<file path="config.mk">
export PLATFORM = asap7
export DESIGN_NAME = rotating_row_mux
export DESIGN_NICKNAME = d
export VERILOG_FILES = /design/src/rtl/rotating_row_mux.sv
export SDC_FILE = /design/constraint.sdc
export NUM_CORES = 1
export LEC_CHECK = 0
export BUFFER_PORTS_ARGS = -buffer_cell BUFx3_ASAP7_75t_R
export CORE_ASPECT_RATIO = 0.75
export CORE_MARGIN = 1
export CORE_UTILIZATION = 40
export CORNER = TC
export DETAILED_ROUTE_END_ITERATION = 10
export PLACE_DENSITY_LB_ADDON = 0.12
export REMOVE_ABC_BUFFERS = 1
export SLEW_MARGIN = 5
export SYNTH_ARGS = -nofsm -noshare
export SYNTH_HDL_FRONTEND = slang
export SYNTH_SLANG_ARGS = --single-unit
</file>
<file path="constraint.sdc">
# times in ps, capacitances in fF
create_clock -name clock -period 469 [get_ports clock]
set_clock_uncertainty 10 [all_clocks]
set_input_delay 46.9 -clock clock [delete_from_list [all_inputs] [get_ports clock]]
set_output_delay 46.9 -clock clock [all_outputs]
set_load 1 [all_outputs]
</file>
<file path="src/rtl/rotating_row_mux.sv">
// Rotating channel selector: picks one of NUM_CH lanes at (base + select + OFFSET) mod NUM_CH,
// registering the result one cycle later. The base rotates on each line-end advance strobe.
module rotating_row_mux #(
    parameter int DATA_WIDTH = 8,
    parameter int NUM_CH     = 6,   // legal 2..16
    parameter int SEL_WIDTH  = 3,   // must satisfy 2**SEL_WIDTH >= NUM_CH
    parameter int OFFSET     = 1    // legal 0..NUM_CH-1
) (
    input  logic                         clock,
    input  logic                         reset,
    input  logic [NUM_CH*DATA_WIDTH-1:0] data_in,
    input  logic [SEL_WIDTH-1:0]         select,
    input  logic                         valid_in,
    input  logic                         advance,
    input  logic                         clear,
    output logic [DATA_WIDTH-1:0]        data_out,
    output logic                         valid_out,
    output logic                         sel_err,
    output logic [SEL_WIDTH-1:0]         base_ptr
);

    // Out-of-range parameters are not checked in hardware; the legal ranges above are the contract.
    localparam int SW = SEL_WIDTH + 2;
    localparam logic [SW-1:0]        NCH_W  = SW'(NUM_CH);
    localparam logic [SW-1:0]        OFF_W  = SW'(OFFSET);
    localparam logic [SEL_WIDTH-1:0] LAST_B = SEL_WIDTH'(NUM_CH - 1);

    logic [DATA_WIDTH-1:0] ch [NUM_CH];

    genvar g;
    generate
        for (g = 0; g < NUM_CH; g++) begin : g_unpack
            assign ch[g] = data_in[g*DATA_WIDTH +: DATA_WIDTH];
        end
    endgenerate

    logic [DATA_WIDTH-1:0] data_q, data_d;
    logic                  valid_q, valid_d;
    logic                  err_q, err_d;
    logic [SEL_WIDTH-1:0]  base_q, base_d;

    logic [SW-1:0]         sum, sum1, idx;
    logic                  legal;
    logic [DATA_WIDTH-1:0] sel_data;

    // Each addend is below NUM_CH when the select is legal, so two subtractions reduce fully.
    always_comb begin
        sum  = {2'b00, base_q} + {2'b00, select} + OFF_W;
        sum1 = (sum  >= NCH_W) ? sum  - NCH_W : sum;
        idx  = (sum1 >= NCH_W) ? sum1 - NCH_W : sum1;
        legal = ({2'b00, select} < NCH_W);
    end

    always_comb begin
        sel_data = '0;
        for (int c = 0; c < NUM_CH; c++) begin
            if (idx == SW'(c)) sel_data = ch[c];
        end
    end

    always_comb begin
        data_d  = data_q;
        valid_d = 1'b0;
        err_d   = 1'b0;
        base_d  = base_q;
        if (valid_in) begin
            if (legal) begin
                data_d  = sel_data;
                valid_d = 1'b1;
            end else begin
                err_d   = 1'b1;
            end
        end
        if (clear) begin
            base_d = '0;
        end else if (advance) begin
            base_d = (base_q == LAST_B) ? '0 : base_q + 1'b1;
        end
    end

    always_ff @(posedge clock or posedge reset) begin
        if (reset) begin
            data_q  <= '0;
            valid_q <= 1'b0;
            err_q   <= 1'b0;
            base_q  <= '0;
        end else begin
            data_q  <= data_d;
            valid_q <= valid_d;
            err_q   <= err_d;
            base_q  <= base_d;
        end
    end

    assign data_out  = data_q;
    assign valid_out = valid_q;
    assign sel_err   = err_q;
    assign base_ptr  = base_q;

endmodule
</file>
<file path="asap7_excerpts/config.mk">
# From asap7/config.mk (excerpt)
# The design's config.mk overrides what is set with ?=.
export DONT_USE_CELLS          = *x1p*_ASAP7* *xp*_ASAP7*
export DONT_USE_CELLS          += SDF* ICG*
export IO_PLACER_H             ?= M4
export IO_PLACER_V             ?= M5
export MIN_ROUTING_LAYER       ?= M2
export MIN_CLK_ROUTING_LAYER   ?= M4
export MAX_ROUTING_LAYER       ?= M7
</file>
<file path="asap7_excerpts/tech.lef">
# From asap7/lef/asap7_tech_1x_201209.lef (excerpt)
LAYER M2
  TYPE ROUTING ;
  DIRECTION HORIZONTAL ;
  WIDTH 0.018 ;
  PITCH 0.045 0.036 ;
END M2
LAYER M3
  TYPE ROUTING ;
  DIRECTION VERTICAL ;
  PITCH 0.036 ;
  WIDTH 0.018 ;
END M3
LAYER M4
  TYPE ROUTING ;
  DIRECTION HORIZONTAL ;
  PITCH 0.048 ;
  WIDTH 0.024 ;
END M4
LAYER M5
  TYPE ROUTING ;
  DIRECTION VERTICAL ;
  PITCH 0.048 ;
  WIDTH 0.024 ;
END M5
LAYER M6
  TYPE ROUTING ;
  DIRECTION HORIZONTAL ;
  PITCH 0.064 ;
  WIDTH 0.032 ;
END M6
LAYER M7
  TYPE ROUTING ;
  DIRECTION VERTICAL ;
  PITCH 0.064 ;
  WIDTH 0.032 ;
  TYPE ROUTING ;
  DIRECTION VERTICAL ;
END M7
# From asap7/lef/asap7sc7p5t_28_R_1x_220121a.lef (excerpt)
SITE asap7sc7p5t
  CLASS CORE ;
  SIZE 0.054 BY 0.270 ;
END asap7sc7p5t
</file>
<file path="asap7_excerpts/setRC.tcl">
# From asap7/setRC.tcl (excerpt)
# kohm/um and fF/um, for estimates until the routed wires are extracted.
set_layer_rc -layer M2 -resistance 4.62311E-02 -capacitance 1.84542E-01
set_layer_rc -layer M3 -resistance 3.63251E-02 -capacitance 1.53955E-01
set_layer_rc -layer M4 -resistance 2.03083E-02 -capacitance 1.89434E-01
set_layer_rc -layer M5 -resistance 1.93005E-02 -capacitance 1.71593E-01
set_layer_rc -layer M6 -resistance 1.18619E-02 -capacitance 1.76146E-01
set_layer_rc -layer M7 -resistance 1.25311E-02 -capacitance 1.47030E-01
set_wire_rc -signal -resistance 3.23151E-02 -capacitance 1.73323E-01
set_wire_rc -clock -resistance 5.13971E-02 -capacitance 1.44549E-01
</file>
<file path="asap7_excerpts/cells.lib">
/* Parts of the Liberty data used for synthesis and timing (excerpt, values as in the source).
   Cells: for some kinds of gate, the type with the most instances after synthesis of run 1. It also
   covers part of the worst setup path after synthesis of run 1. Some of that path's arcs have their
   delay table, with only the index points near the path's slews and loads. Where several tables fit
   an arc's edges, the slowest sets its delay; tables that set no delay on this path are left out.
   Units and nominal conditions, the same in each file, are given once. Everything else is left out.
   */
/* asap7/lib/NLDM/asap7sc7p5t_AO_RVT_TT_nldm_211120.lib.gz */
library (asap7sc7p5t_AO_RVT_TT_nldm_211120) {
  delay_model : table_lookup;
  capacitive_load_unit (1,ff);
  leakage_power_unit : "1pW";
  time_unit : "1ps";
  voltage_unit : "1V";
  nom_temperature : 25;
  nom_voltage : 0.7;
  operating_conditions (PVT_0P7V_25C) {
    process : 1;
    temperature : 25;
    voltage : 0.7;
  }
  lu_table_template (delay_template_7x7_x1) {
    variable_1 : input_net_transition;
    variable_2 : total_output_net_capacitance;
  }
  cell (AO21x1_ASAP7_75t_R) {
    area : 0.08748;
    leakage_power () {
      value : 121.333;
    }
    pin (Y) {
      direction : output;
      function : "(A1 * A2) + (B)";
    }
    pin (A1) {
      direction : input;
      capacitance : 0.556025;
    }
    pin (A2) {
      direction : input;
      capacitance : 0.57002;
    }
    pin (B) {
      direction : input;
      capacitance : 0.570737;
    }
  }
  cell (AO221x1_ASAP7_75t_R) {
    area : 0.1458;
    pin (Y) {
      direction : output;
      function : "(A1 * A2) + (B1 * B2) + (C)";
      timing () {
        related_pin : "B1";
        timing_sense : positive_unate;
        timing_type : combinational;
        when : "(A1 * !A2 * B2 * !C)";
        cell_rise (delay_template_7x7_x1) {
          index_1 ("10, 20, 40, 80");
          index_2 ("0.72, 1.44, 2.88");
          values ( \
            "24.4789, 28.224, 34.6834", \
            "27.6661, 31.3968, 37.8571", \
            "33.2897, 37.0929, 43.5859", \
            "40.9051, 44.8234, 51.5147" \
          );
        }
      }
    }
    pin (A1) {
      direction : input;
      capacitance : 0.47191;
    }
    pin (A2) {
      direction : input;
      capacitance : 0.437606;
    }
    pin (B1) {
      direction : input;
      capacitance : 0.517836;
    }
    pin (B2) {
      direction : input;
      capacitance : 0.484954;
    }
    pin (C) {
      direction : input;
      capacitance : 0.481658;
    }
  }
}
/* asap7/lib/NLDM/asap7sc7p5t_INVBUF_RVT_TT_nldm_220122.lib.gz */
library (asap7sc7p5t_INVBUF_RVT_TT_nldm_211120) {
  lu_table_template (delay_template_7x7_x1) {
    variable_1 : input_net_transition;
    variable_2 : total_output_net_capacitance;
  }
  cell (INVx1_ASAP7_75t_R) {
    area : 0.04374;
    leakage_power () {
      value : 51.1588;
    }
    pin (Y) {
      direction : output;
      function : "!A";
      timing () {
        related_pin : "A";
        timing_sense : negative_unate;
        timing_type : combinational;
        cell_fall (delay_template_7x7_x1) {
          index_1 ("10, 20, 40");
          index_2 ("0.72, 1.44");
          values ( \
            "7.71302, 10.1596", \
            "10.1061, 13.3743", \
            "13.269, 17.8226" \
          );
        }
      }
    }
    pin (A) {
      direction : input;
      capacitance : 0.619928;
    }
  }
}
/* asap7/lib/NLDM/asap7sc7p5t_OA_RVT_TT_nldm_211120.lib.gz */
library (asap7sc7p5t_OA_RVT_TT_nldm_211120) {
  lu_table_template (delay_template_7x7_x1) {
    variable_1 : input_net_transition;
    variable_2 : total_output_net_capacitance;
  }
  cell (OA22x2_ASAP7_75t_R) {
    area : 0.1458;
    leakage_power () {
      value : 190.833;
    }
    pin (Y) {
      direction : output;
      function : "(A1 * B1) + (A1 * B2) + (A2 * B1) + (A2 * B2)";
      timing () {
        related_pin : "B2";
        timing_sense : positive_unate;
        timing_type : combinational;
        when : "(A1 * !A2 * !B1)";
        cell_rise (delay_template_7x7_x1) {
          index_1 ("10, 20");
          index_2 ("1.44, 2.88");
          values ( \
            "23.1353, 26.8244", \
            "25.4829, 29.1551" \
          );
        }
      }
    }
    pin (A1) {
      direction : input;
      capacitance : 0.547235;
    }
    pin (A2) {
      direction : input;
      capacitance : 0.585863;
    }
    pin (B1) {
      direction : input;
      capacitance : 0.500152;
    }
    pin (B2) {
      direction : input;
      capacitance : 0.554659;
    }
  }
}
/* asap7/lib/NLDM/asap7sc7p5t_SEQ_RVT_TT_nldm_220123.lib */
library (asap7sc7p5t_SEQ_RVT_TT_nldm_220123) {
  cell (DFFASRHQNx1_ASAP7_75t_R) {
    area : 0.37908;
    leakage_power () {
      value : 288.555;
    }
    pin (QN) {
      direction : output;
      function : "IQN";
    }
    pin (CLK) {
      direction : input;
      capacitance : 0.462899;
    }
    pin (D) {
      direction : input;
      capacitance : 0.561679;
    }
    pin (RESETN) {
      direction : input;
      capacitance : 0.73979;
    }
    pin (SETN) {
      direction : input;
      capacitance : 1.07945;
    }
    ff (IQN,IQNN) {
      clear : "!SETN";
      clocked_on : "CLK";
      next_state : "!D";
      preset : "!RESETN";
    }
  }
}
/* asap7/lib/NLDM/asap7sc7p5t_SIMPLE_RVT_TT_nldm_211120.lib.gz */
library (asap7sc7p5t_SIMPLE_RVT_TT_nldm_211120) {
  lu_table_template (delay_template_7x7_x1) {
    variable_1 : input_net_transition;
    variable_2 : total_output_net_capacitance;
  }
  cell (AND2x2_ASAP7_75t_R) {
    area : 0.08748;
    leakage_power () {
      value : 149.786;
    }
    pin (Y) {
      direction : output;
      function : "(A * B)";
    }
    pin (A) {
      direction : input;
      capacitance : 0.483326;
    }
    pin (B) {
      direction : input;
      capacitance : 0.526322;
    }
  }
  cell (AND4x1_ASAP7_75t_R) {
    area : 0.10206;
    pin (Y) {
      direction : output;
      function : "(A * B * C * D)";
      timing () {
        related_pin : "B";
        timing_sense : positive_unate;
        timing_type : combinational;
        cell_rise (delay_template_7x7_x1) {
          index_1 ("40, 80, 160");
          index_2 ("0.72, 1.44");
          values ( \
            "35.6354, 39.8292", \
            "42.0412, 46.3338", \
            "51.1618, 55.6198" \
          );
        }
      }
    }
    pin (A) {
      direction : input;
      capacitance : 0.59462;
    }
    pin (B) {
      direction : input;
      capacitance : 0.552521;
    }
    pin (C) {
      direction : input;
      capacitance : 0.549304;
    }
    pin (D) {
      direction : input;
      capacitance : 0.567779;
    }
  }
  cell (OR2x2_ASAP7_75t_R) {
    area : 0.08748;
    pin (Y) {
      direction : output;
      function : "(A) + (B)";
      timing () {
        related_pin : "A";
        timing_sense : positive_unate;
        timing_type : combinational;
        cell_rise (delay_template_7x7_x1) {
          index_1 ("20, 40");
          index_2 ("1.44, 2.88");
          values ( \
            "23.8738, 27.2537", \
            "29.8404, 33.2585" \
          );
        }
      }
    }
    pin (A) {
      direction : input;
      capacitance : 0.506717;
    }
    pin (B) {
      direction : input;
      capacitance : 0.520764;
    }
  }
}
</file>
After elaboration in Yosys (flattened, before gate mapping)

Index checks and enable logic that the tools add are counted.

Flip-flop bits (word level): 13
Word-level logic and storage cells: 36

$add $sub $neg: 5
Magnitude comparators: 3
Equal/unequal tests: 6
Multiplexer cells: 15
Reductions and logical operators: 3

Operators by type and width:

| cell                  | count |
|---|---|
| $mux W8               | 6 |
| $eq A5 B2 Y1 const B  | 2 |
| $eq A5 B3 Y1 const B  | 2 |
| $ge A5 B3 Y1 const B  | 2 |
| $mux W5               | 2 |
| $sub A5 B3 Y5 const B | 2 |
| $mux W3               | 3 |
| $add A4 B1 Y5 const B | 1 |
| $eq A5 B1 Y1 const B  | 1 |
| $logic_not A5 Y1      | 1 |
| $add A3 B3 Y4         | 1 |
| $mux W1               | 4 |
| $add A3 B1 Y3 const B | 1 |
| $eq A3 B3 Y1 const B  | 1 |
| $lt A3 B3 Y1 const B  | 1 |
| $reduce_and A2 Y1     | 1 |
| $reduce_bool A2 Y1    | 1 |

Logic depth before layout (Yosys ltp)

Gate-level depths: netlist of run 1.

Word-level depth: 13
Mapped depth: 10
Depth with buffers taken out: 10

Worst setup path before layout of run 1

OpenSTA, ideal clock, no wires.

Path type: register to register
Start point: register base_q[0] (netlist: base_ptr[0])
End point: register data_q[0] (netlist: data_out[0])
Setup time: 18.9 ps
Arrival: 393.3 ps
Required time: 440.1 ps
Path slack: 46.8 ps
Stages on the path, launching flop included: 11
Clock period less this slack: 422.2 ps
Cell sequence: DFFASRHQNx1 -> INVx4 -> OR2x2 -> FAx1 -> INVx1 -> AND4x1 -> INVx1 -> AND4x1 -> NAND3x2 -> AO221x1 -> OA22x2

Word-level cells in the longest chain between the ends: 13

RTL lines:

| item                                                 | RTL line | RTL |
|---|---|---|
| start, declared                                      | 40       | `logic [SEL_WIDTH-1:0] base_q, base_d;` |
| start signal, assigned                               | 91       | `base_q <= base_d;` |
| $add A3 B3 Y4 *                                      | 48       | `sum = {2'b00, base_q} + {2'b00, select} + OFF_W;` |
| $add A4 B1 Y5 *                                      | 48       |  |
| $sub A5 B3 Y5 / $ge A5 B3 Y1 (equally long branches) | 49       | `sum1 = (sum >= NCH_W) ? sum - NCH_W : sum;` |
| $mux W5 *                                            | 49       |  |
| $sub A5 B3 Y5 / $ge A5 B3 Y1 (equally long branches) | 50       | `idx = (sum1 >= NCH_W) ? sum1 - NCH_W : sum1;` |
| $mux W5 *                                            | 50       |  |
| $logic_not A5 Y1                                     | 57       | `if (idx == SW'(c)) sel_data = ch[c];` |
| $mux W8 (5 in a row)                                 | 57       |  |
| $mux W8 *                                            | 57       |  |
| end signal, assigned                                 | 88       | `data_q <= data_d;` |
| end, declared                                        | 37       | `logic [DATA_WIDTH-1:0] data_q, data_d;` |

Every way passes the cells marked *; elsewhere a longest branch is shown, timed or not.
A chain may end at the register's enable or synchronous reset.

Worst setup path after layout of run 1

Start point: register base_q[0] (netlist: base_ptr[0])
End point: register data_q[7] (netlist: data_out[7])

Same word-level chain as after synthesis.

Cells and area after synthesis of run 1, for the excerpt's cell types

Cells by type:

| cell             | count | total area (um^2) |
|---|---|---|
| AO21x1           | 20    | 1.750 |
| AND2x2           | 19    | 1.662 |
| INVx1            | 18    | 0.787 |
| DFFASRHQNx1      | 13    | 4.928 |
| AO221x1          | 9     | 1.312 |
| OA22x2           | 8     | 1.166 |
| AND4x1           | 2     | 0.204 |
| OR2x2            | 1     | 0.087 |
| other types (22) | 52    | 6.313 |
| total            | 142   | 18.210 |

Worst setup path after synthesis of run 1, arc by arc

OpenSTA, ideal clock, no wires.

Path type: register to register
Clock arrival at the launching flip-flop: 0.0 ps

Arcs:

| cell        | timing arc | edge in and out | slew at the input (ps) | load (fF) | arc delay (ps) | arrival at the output (ps) |
|---|---|---|---|---|---|---|
| DFFASRHQNx1 | CLK->QN    | rise->fall      | 0.0                    | 5.70      | 78.7           | 78.7 |
| INVx4       | A->Y       | fall->rise      | 56.1                   | 4.02      | 19.4           | 98.1 |
| OR2x2       | A->Y       | rise->rise      | 22.3                   | 1.99      | 25.9           | 123.9 |
| FAx1        | CI->SN     | rise->fall      | 13.5                   | 3.48      | 91.4           | 215.3 |
| INVx1       | A->Y       | fall->rise      | 73.4                   | 2.91      | 37.2           | 252.5 |
| AND4x1      | B->Y       | rise->rise      | 43.4                   | 0.62      | 35.6           | 288.1 |
| INVx1       | A->Y       | rise->fall      | 14.4                   | 0.54      | 8.1            | 296.1 |
| AND4x1      | B->Y       | fall->fall      | 7.9                    | 2.48      | 22.0           | 318.2 |
| NAND3x2     | B->Y       | fall->rise      | 19.9                   | 4.14      | 23.4           | 341.6 |
| AO221x1     | B1->Y      | rise->rise      | 32.2                   | 0.55      | 30.2           | 371.8 |
| OA22x2      | B2->Y      | rise->rise      | 12.3                   | 0.56      | 21.4           | 393.3 |

Arrival: 393.3 ps
Required time: 440.1 ps
Path slack: 46.8 ps

==> impl_results.md, run 1 <==
- Status: finished clean
- Static Leak: 20.0 nW
- Number of DRC markers in iteration 0: 68
- H-Tree Depth: 1
- Critical Path Max Stage Delay: 86 ps
- Fmax: 2300 MHz
- Period Utilization, post-route: 92.8%
- Num ports: 69
- Die height: around 8 um
- Total number of vias: 1697
- Congestion Overflow GR: 0
- R2R setup slack: 34 ps
- Total Routed Length: 461 um
- Setup Viol. Count Final: 0
- Critical path cell sequence: INVx4 -> OR2x2 -> FAx1 -> INVx1 -> AND4x1 -> INVx1 -> AND4x1 -> NAND3x2 -> AO221x1 -> OA22x2
- Port buffer count: 68
- XOR/XNOR share of the synthesized area: 3.52%
- Fin. max-slew vios: 0
- Relative slew slack: 63.3%
- Min cycle time layout: 435 ps
- CP max-delay cell: DFFASRHQNx1
- Core area: 43.8 um2
- Crit. End Element: flop
- Area fraction in compound gates after synthesis: 36.8%
- Antenna diodes: 0
- Wl on M2: about 170 um
- Hold_buf cts: 0
- Average wire per standard cell: 1.73 um
- Critical path peak fanout: 8
- Clock latency on the worst-skew pair: between 40 and 50 ps
- Vias in the first global route: 1732
- Multi-input logic area: 11.6 um2
- CP arrival: 450 ps
- Clock slew at reported path FFs: between 20 and 25 ps
- Area share of the largest cell type after synthesis: 27.1%
- Crit path launch type: flop
- Global-route wire length before repair: 729 um
- Wire length on M3: just under 200 um
- Yosys reg bits: 13
- Largest net degree at the start of global routing: 18
- Netlist cell types: 30
- Largest family of logic cells by synthesized area: compound AO/OA/AOI/OAI gates
- Placed insts: 260
- Most used DFF post-synth: DFFASRHQNx1
- Cell area after synthesis: between 15 and 20 um2
- Initial Utilization: 41.6%
- Cell Area, Placed: 25.4 um2
- FFs w/ async S/R, synth: 100%
- Final core area utilization: 59.2%
- Setup CP Type: reg2reg
- Share of layout cells above drive strength 1: 53.6%
- Vias per cell: 6.38
- Post-route DRC: 0
- Post-route ant nets: 0
- DP HPWL: 385 um
- Die X: between 9 and 10 um
- Most frequent cell after synthesis: AO21x1
- YS warnings: 1
- Max cap viols: 0
- Worst slew pin tran: 118 ps
- Post-CTS resize count: 0
- DR WL M4: about 64 um
- Worst Hold Class: in2reg
- Post-Syn Instances: between 100 and 150
- DR pass1 iterations: 4
- Clock Sinks: 13
- Dpl ws: 3.03 ps
- TritonCTS clock tree: built
- Fraction of the yosys area taken by sequential cells: 27.1%
- Hold Vio Cnt, Final: 0
- Maximum vdd ir drop: around 1700 uV
- Num CTS Buffers: 3
- Die area: 76.8 um2
- Final worst setup slack: 33.8 ps
- Root Buffer: BUFx2
- Unrepaired setup endpoints after global routing: false
- Global Route Usage Sum: 7.47%
- Adder-Cell Fraction of Synth Area: 1.12%
- Layout Cells excl Fill: roughly 270
- FF/Latch Area: 4.93 um2
- Post-synth top area cell: DFFASRHQNx1
- Synth top cells by count: AO21x1, AND2x2, INVx1
- Most area-consuming cells after synthesis: DFFASRHQNx1, AO21x1, AND2x2, AO221x1, OA22x2
- Fillers: approximately 260
- Final GP Congestion: 0.525
- Fin Setup TNS: 0 ps
- Simple-Gate Fraction of Synth Area: 22.3%
- Mapped Avg Cell Area: 0.128 um2
- Final instance area: 25.9 um2
- Clock Path Buffers: 2
- Synthesis-to-finish area growth: 42.3%
- Final #Nets: 282
- Power per cell area: 5250 mW/mm2
- Cell Rows: 21
- WP data required: just under 500 ps
[layout make-up]
class / count / share of cell area, %
clock buffers: 4 / 1.13
inverters: 21 / 4.16
multi-input cells: 102 / 44.8
flip-flops and latches: 13 / 19.0
well taps: 42 / 4.73
tie cells: 13 / 2.19
repair buffers: 71 / 24.0
[flip-flops by register name, indices dropped and copies added (netlist names)]
| name | count |
|---|---|
| sel_err | 1 |
| data_out | 8 |
| base_ptr | 3 |
| valid_out | 1 |
[logic make-up after synthesis]
logic type,count (synthesis)
AOI/OAI and AO/OA,55
DFF,13
and+or+nand+nor,42
adders and majority gates,1
other,1
buffers and inverters,26
xor gates and xnor gates,4
[worst max-delay path: cells and delay by family (launching register included)]
kind            cells  cell delay [ps]
simple gates        4              115
flops               1               86
fa+ha+maj           1               84
buf+inv             3               61
compound gates      2               60
[layout by cell type, fill, tap and decap left out]
cell and instances:
BUFx3 71, AND4x1 2, OR2x2 1, OR4x1 5, XOR2x2 2, AND2x2 19, AOI211x1 2, DFFASRHQNx1 13
AND3x2 1, INVx4 1, NAND2x1 2, BUFx2 4, TIEHIx1 13, OA22x2 8, AND3x1 5, INVx8 1
OR3x1 2, AO22x1 8, NAND3x2 1, AO21x1 20, XNOR2x2 2, OA31x2 2, AO221x1 9, INVx1 18
FAx1 1, OA211x2 2, OA21x2 4, INVx2 1, OR5x1 2, NOR2x1 2
[path summary, 6_finish.rpt]
path | start | endpoint | cells after the start
hold reg to reg | base_ptr[1] | base_ptr[1] | 1
setup / recovery | base_ptr[0] | data_out[7] | 10
setup reg to reg | base_ptr[0] | data_out[7] | 10
max in group asynchronous | reset | data_out[0] | 2
min in group asynchronous | reset | base_ptr[2] | 2
hold / removal | clear | base_ptr[1] | 2
[routing by layer]
layer | share of wire [%] | GRT usage (%) | vias up
M1 | - | - | 670
M2 | 37 | 16.2 | 851
M3 | 43 | 14.1 | 138
M4 | 14 | 3.55 | 38
M5 | 6.3 | 3.03 | 0
M6 | 0 | 0 | 0
M7 | 0 | 0 | -
[where the power goes]
group / internal (W) / switching (W) / total (W)
Combinational: 0.0000450 / 0.0000339 / 0.0000789
Clock: 0.00000865 / 0.0000103 / 0.0000190
Sequential: 0.0000355 / 0.00000271 / 0.0000383
[timing repair]
action,4_1_cts,5_1_grt
endpoints found under the setup margin,5,0
endpoints found under the hold margin,0,0
setup buffers,2,0
[through the flow]
stage | hold slack (ps) | total power (W)
3_3_place_gp | 51.8 | 0.000116
2_1_floorplan | 32.4 | 0.0000890
3_5_place_dp | 51.8 | 0.000117
4_1_cts | 2.08 | 0.000137
5_1_grt | 0.495 | 0.000142
6_report | 3.38 | 0.000136
No activity file was read; power rests on OpenSTA's default activity.
==> run 2, diff against run 1 <==
- clock period: 469 -> 380 ps (I/O delays scaled with it)
==> run 2 against run 1 <==
The flow now finishes with violations (negative setup slack). Core utilization is 3.0 points higher. Maximum frequency is 14% higher. Worst hold slack better by 2.8 ps. Via count is 4.0% higher. Highest routed layer unchanged. First-iteration DRC count is 22% higher. Sequential power is 22% higher. Clock-buffer cell count stayed put. Routed wire length is 6.7% higher. Critical path depth stayed put. Sequential cell count stayed put. Cell count is 4.5% higher. Setup slack worse by 34 ps.
==> impl_results.md, run 2 (same netlist as run 1, synthesis figures left out) <==
- Global-route wire length before repair: 783 um (+7.4%)
- Core area: 43.8 um2 (unchanged)
- Die X: 9.79 um (unchanged)
- Setup CP Type: reg2reg
- Worst Hold Class: in2async
- TritonCTS clock tree: built
- Crit. End Element: flop
- Critical path peak fanout: 8 (unchanged)
- Most frequent cells in the layout: BUFx3, AO21x1, AND2x2
- Root Buffer: BUFx2
- Antenna diodes: 0 (unchanged)
- Placed insts: 267 (+2.7%)
- Die area: 76.8 um2 (unchanged)
- Failing checks: negative setup slack
- Clock slew at reported path FFs: 24 ps (about the same)
- Most common cell after layout, fill and taps aside: BUFx3
- Status: finished, violations left
- Average wire per standard cell: 1.77 um (+2.1%)
- Layout Cells excl Fill: 278 (+4.5%)
- Fmax: 2630 MHz (+14%)
- Critical path cell sequence: INVx4 -> OR2x2 -> FAx1 -> BUFx3 -> BUFx3 -> AND2x4 -> AO221x1 -> AND3x4 -> AO221x1 -> OA22x2
- Power per cell area: 6520 mW/mm2 (+24%)
- Largest net degree at the start of global routing: 18 (unchanged)
- Vias per cell: 6.35 (-0.48%)
- H-Tree Depth: 1 (unchanged)
- Final #Nets: 294 (+4.3%)
- Period Utilization, post-route: 100% (+7.4 points)
- Min cycle time layout: 381 ps (-54.6 ps)
- Relative slew slack: 65.7% (+2.4 points)
- Initial Utilization: 41.6% (unchanged)
- Share of layout cells above drive strength 1: 57.6% (+4.1 points)
- Crit path launch type: flop
- Num CTS Buffers: 3 (unchanged)
- R2R setup slack: -0.6 ps (-34 ps)
- Global Route Usage Sum: 7.93% (+0.46 points)
- Clock Sinks: 13 (unchanged)
- Total number of vias: 1765 (+4.0%)
- R2R cell count: 10 (unchanged)
- Static Leak: 21.9 nW (+9.7%)
- Vias in the first global route: 1796 (+3.7%)
- Num ports: 69 (unchanged)
- Number of DRC markers in iteration 0: 83 (+22%)
- Setup Viol. Count Final: 1 (+1)
- Post-route ant nets: 0 (unchanged)
- R2R Path Start: base_ptr[0]
- CP arrival: 408 ps (-42 ps)
- CP top delay family: compound AO/OA/AOI/OAI gates
- Reg-to-Reg End: data_out[7]
- Max reg flops: 8 (unchanged)
- CP max-delay cell: DFFASRHQNx1
- Critical Path Max Stage Delay: 73 ps (-13 ps)
- DR pass1 iterations: 3 (-1)
- Final worst setup slack: -0.586 ps (-34.4 ps)
- Tot Pwr: 0.000177 W (+30%)
- Critical path buffers and inverters: 3 (unchanged)
- Hold Vio Cnt, Final: 0 (unchanged)
- Die height: 7.84 um (unchanged)
- WP data required: 407 ps (-77 ps)
- Congestion Overflow GR: 0 (unchanged)
- Unrepaired setup endpoints after global routing: true
- Cell Rows: 21 (unchanged)
- Synthesis-to-finish area growth: 49.5%
- Post-route DRC: 0 (unchanged)
- Port buffer count: 68 (unchanged)
- Fin. max-slew vios: 0 (unchanged)
- Max cap viols: 0 (unchanged)
- Clock Path Buffers: 2 (unchanged)
- Total Routed Length: 492 um (+6.7%)
- Clock latency on the worst-skew pair: 41 ps (about the same)
- Maximum vdd ir drop: 1820 uV (+6.4%)
- Final GP Congestion: 0.537 (+2.2%)
- DP HPWL: 397 um (+3.1%)
- Worst slew pin tran: 110 ps (-7.73 ps)
-- run 2: cell types whose count changed in the layout (fill, tap and decap cells not counted), sizes merged --
cell,change
BUF,+12
-- run 2: stage by stage --
stage,area [um2],utilization (%),hold slack [ps],setup TNS (ps),worst slack [ps]
5_1_grt,27.2,62.2,6.87,-27.0,-6.26
3_3_place_gp,26.1,59.5,42.6,-397,-52.0
3_5_place_dp,26.1,59.5,43.4,-439,-57.4
2_1_floorplan,18.2,-,23.5,-567,-70.9
4_1_cts,26.9,61.5,4.95,0,0.549
6_report,27.2,62.2,6.21,-0.586,-0.586
-- run 2: cell type report --
cell class | count | area, um2
fillers | 262 | 16.6
inverters | 21 | 1.11
repair buffers | 83 | 7.29
tie cells | 13 | 0.569
clock buffers | 4 | 0.292
flip-flops and latches | 13 | 4.93
multi-input cells | 102 | 11.8
well taps | 42 | 1.22
-- run 2: worst max-delay path by stage --
stage	start	endpoint	depth (start not counted)
2_1_floorplan	base_ptr[0]	data_out[0]	10
3_3_place_gp	base_ptr[0]	data_out[7]	10
3_5_place_dp	base_ptr[0]	data_out[3]	10
4_1_cts	base_ptr[0]	data_out[7]	11
5_1_grt	base_ptr[0]	data_out[7]	10
6_report	base_ptr[0]	data_out[7]	10
-- run 2: timing repair --
item                                    in CTS  in global routing
endpoints found under the setup margin       8                  8
hold buffers                                 2                  0
setup buffers                                5                  1
pin swaps                                    9                  7
hold endpoints to repair                     4                  0
gates resized for setup                      2                  5
-- run 2: power breakdown --
group / total, W / switching (W) / internal, W
combinational: 0.000107 / 0.0000450 / 0.0000620
sequential: 0.0000466 / 0.00000274 / 0.0000438
clock: 0.0000238 / 0.0000131 / 0.0000107
total: 0.000177 / 0.0000609 / 0.000117
-- run 2: layer usage --
metal  GRT usage (%)  wire length (um)
M3              14.8               212
M5              2.62                30
M6                 0                 0
M4              3.44                65
M7                 0                 0
M2              18.0               183
==> run 3, diff against run 2 <==
- clock period: 380 -> 385 ps (I/O delays scaled with it)
==> run 3 against run 2 <==
The flow now finishes without violations. Cell count shrank 1.1%. Maximum frequency grew 0.24%. Die area is the same. Highest routed layer unchanged.
==> impl_results.md, run 3 (same netlist as run 1, synthesis figures left out) <==
- GR Util M2: 17.1% (-0.92 points)
- P_sw: 0.0000591 W (-2.9%)
- Status: finished clean
- Min cycle time layout: 380 ps (-0.894 ps)
- Max reg flops: 8 (unchanged)
- Worst Hold Class: in2reg
- Fmax: 2630 MHz (+0.24%)
- WP data required: 400 ps (-7 ps)
- Most frequent cells in the layout: BUFx3, AO21x1, AND2x2
- Die X: 9.79 um (unchanged)
- Critical Path Max Stage Delay: 73 ps (about the same)
- Critical path peak fanout: 8 (unchanged)
- Global Route Usage Sum: 7.52% (-0.41 points)
- Busiest layer in global routing: M2
- Clock Path Buffers: 2 (unchanged)
- Crit. End Element: flop
- Hold path cells: 2
- Fillers: 249 (-5.0%)
- Clk network pwr share: 13.7% (+0.3 points)
- Crit path launch type: flop
- Setup Viol. Count Final: 0 (-1)
- Global-route wire length before repair: 732 um (-6.5%)
- Number of DRC markers in iteration 0: 46 (-45%)
- Clock Sinks: 13 (unchanged)
- Antenna diodes: 0 (unchanged)
- Hold endpoint: sel_err
- Vias in the first global route: 1682 (-6.3%)
- Hold Vio Cnt, Final: 0 (unchanged)
- Critical path cell sequence: INVx4 -> OR2x2 -> FAx1 -> BUFx3 -> INVx3 -> AND4x1 -> INVx1 -> AND4x2 -> NAND3x2 -> AO221x1 -> OA22x2
- M4 usage: 3.28% (-0.16 points)
- M3 Usage GRT: 13.4% (-1.5 points)
- Static Leak: 21.5 nW (-1.9%)
- Post-route ant nets: 0 (unchanged)
- Wire length on M3: 206 um (-2.8%)
- Final core area utilization: 61.4% (-0.73 points)
- Largest net degree at the start of global routing: 18 (unchanged)
- Core area: 43.8 um2 (unchanged)
- Share of layout cells above drive strength 1: 57.1% (-0.55 points)
- Most common cell after layout, fill and taps aside: BUFx3
- Port buffer count: 68 (unchanged)
- Root Buffer: BUFx2
- Initial Utilization: 41.6% (unchanged)
- Reg-to-Reg End: data_out[7]
- Clock latency on the worst-skew pair: 41 ps (about the same)
- Congestion Overflow GR: 0 (unchanged)
- DP HPWL: 391 um (-1.4%)
- Fin. max-slew vios: 0 (unchanged)
- Wl on M2: 186 um (+1.6%)
- Max cap viols: 0 (unchanged)
- Maximum vdd ir drop: 1970 uV (+8.1%)
- Unrepaired setup endpoints after global routing: true
- Die area: 76.8 um2 (unchanged)
- R2R setup slack: 5 ps (+6 ps)
- Total Routed Length: 484 um (-1.6%)
- Post-route DRC: 0 (unchanged)
- Total number of vias: 1743 (-1.2%)
- Seq pwr share: 26.7% (+0.4 points)
- Worst slew pin tran: 115 ps (+4.77 ps)
- DR WL M4: 57 um (-12%)
- Period Utilization, post-route: 98.6% (-1.5 points)
- TritonCTS clock tree: built
- Setup CP Type: reg2reg
- Die height: 7.84 um (unchanged)
- Critical path buffers and inverters: 4 (+1)
- CP top delay family: simple AND/OR/NAND/NOR gates
- Num ports: 69 (unchanged)
- Placed insts: 267 (unchanged)
- CP max-delay cell: DFFASRHQNx1
- H-Tree Depth: 1 (unchanged)
- Power per cell area: 6400 mW/mm2 (-1.9%)
- Hold Startpoint: select[1]
- Relative slew slack: 64.2% (-1.5 points)
- Dpl ws: -56.7 ps (+0.682 ps)
- Synthesis-to-finish area growth: 47.7%
- Final GP Congestion: 0.536 (about the same)
- Sw Share: 34.4% (+0.050 points)
- Final worst setup slack: 5.31 ps (+5.89 ps)
- DR pass1 iterations: 4 (+1)
- Cell Rows: 21 (unchanged)
- CP arrival: 395 ps (-13 ps)
- Vias per cell: 6.34 (-0.17%)
- Comb pwr share: 59.6% (-0.7 points)
- R2R Path Start: base_ptr[0]
- Final #Nets: 291 (-1.0%)
- Clock slew at reported path FFs: 24 ps (about the same)
- Fin Setup TNS: 0 ps (+0.586 ps)
- Cell Int Power: 0.000113 W (-3.1%)
- Average wire per standard cell: 1.76 um (-0.55%)
- Layout Cells excl Fill: 275 (-1.1%)
- R2R cell count: 11 (+1)
- Num CTS Buffers: 3 (unchanged)
==> run 3: per-stage QoR <==
stage	total power (W)	hold WS [ps]	instance area (um2)
4_1_cts	0.000170	4.01	26.6
3_5_place_dp	0.000145	43.1	26.1
6_report	0.000172	7.09	26.9
5_1_grt	0.000178	5.32	26.9
3_3_place_gp	0.000144	43.1	26.1
2_1_floorplan	0.000108	24.0	18.2
==> run 3: how the worst max path moves through the flow <==
stage,startpoint,endpoint,cells after the start
detailed placement,base_ptr[0],data_out[7],10
global placement,base_ptr[0],data_out[7],10
finish,base_ptr[0],data_out[7],11
floorplan,base_ptr[0],data_out[0],10
CTS,base_ptr[0],data_out[7],11
global route,base_ptr[0],data_out[7],11
==> run 3: final cells by class <==
| type | count | area [um2] | share of cell area [%] |
|---|---|---|---|
| Multi-Input combinational cell | 102 | 11.8 | 43.7 |
| Timing Repair Buffer | 80 | 7.03 | 26.1 |
| Sequential cell | 13 | 4.93 | 18.3 |
| Tap cell | 42 | 1.22 | 4.55 |
| Inverter | 21 | 1.11 | 4.12 |
| Tie cell | 13 | 0.569 | 2.11 |
| Clock buffer | 4 | 0.292 | 1.08 |
==> run 3: timing repair <==
| item | CTS | global route |
|---|---|---|
| setup buffers | 1 | 1 |
| setup endpoints to repair | 8 | 8 |
| endpoints found under the hold margin | 4 | 0 |
| pin swaps | 7 | 5 |
| gates resized for setup | 2 | 4 |
| hold buffers | 2 | 0 |
==> run 3: per-layer routing <==
metal	vias to the layer above	part of all wire [%]
M1	688	-
M2	890	38
M3	129	43
M4	36	12
M5	0	6.8
M6	0	0
M7	-	0
==> run 3: power groups by stage <==
stage / registers (W) / logic (W) / clock network [W]
after floorplan: 0.0000472 / 0.0000613 / 0
after global placement: 0.0000470 / 0.0000971 / 0
after detailed placement: 0.0000470 / 0.0000980 / 0
after CTS: 0.0000460 / 0.0000999 / 0.0000242
after global routing: 0.0000461 / 0.000107 / 0.0000251
final: 0.0000459 / 0.000103 / 0.0000235
==> run 3: worst register-to-register path: stages (launching register included) <==
cell and delay [ps]:
DFFASRHQNx1 73, INVx4 10, OR2x2 27, FAx1 59, BUFx3 29, INVx3 13
AND4x1 30, INVx1 8, AND4x2 21, NAND3x2 21, AO221x1 37, OA22x2 24
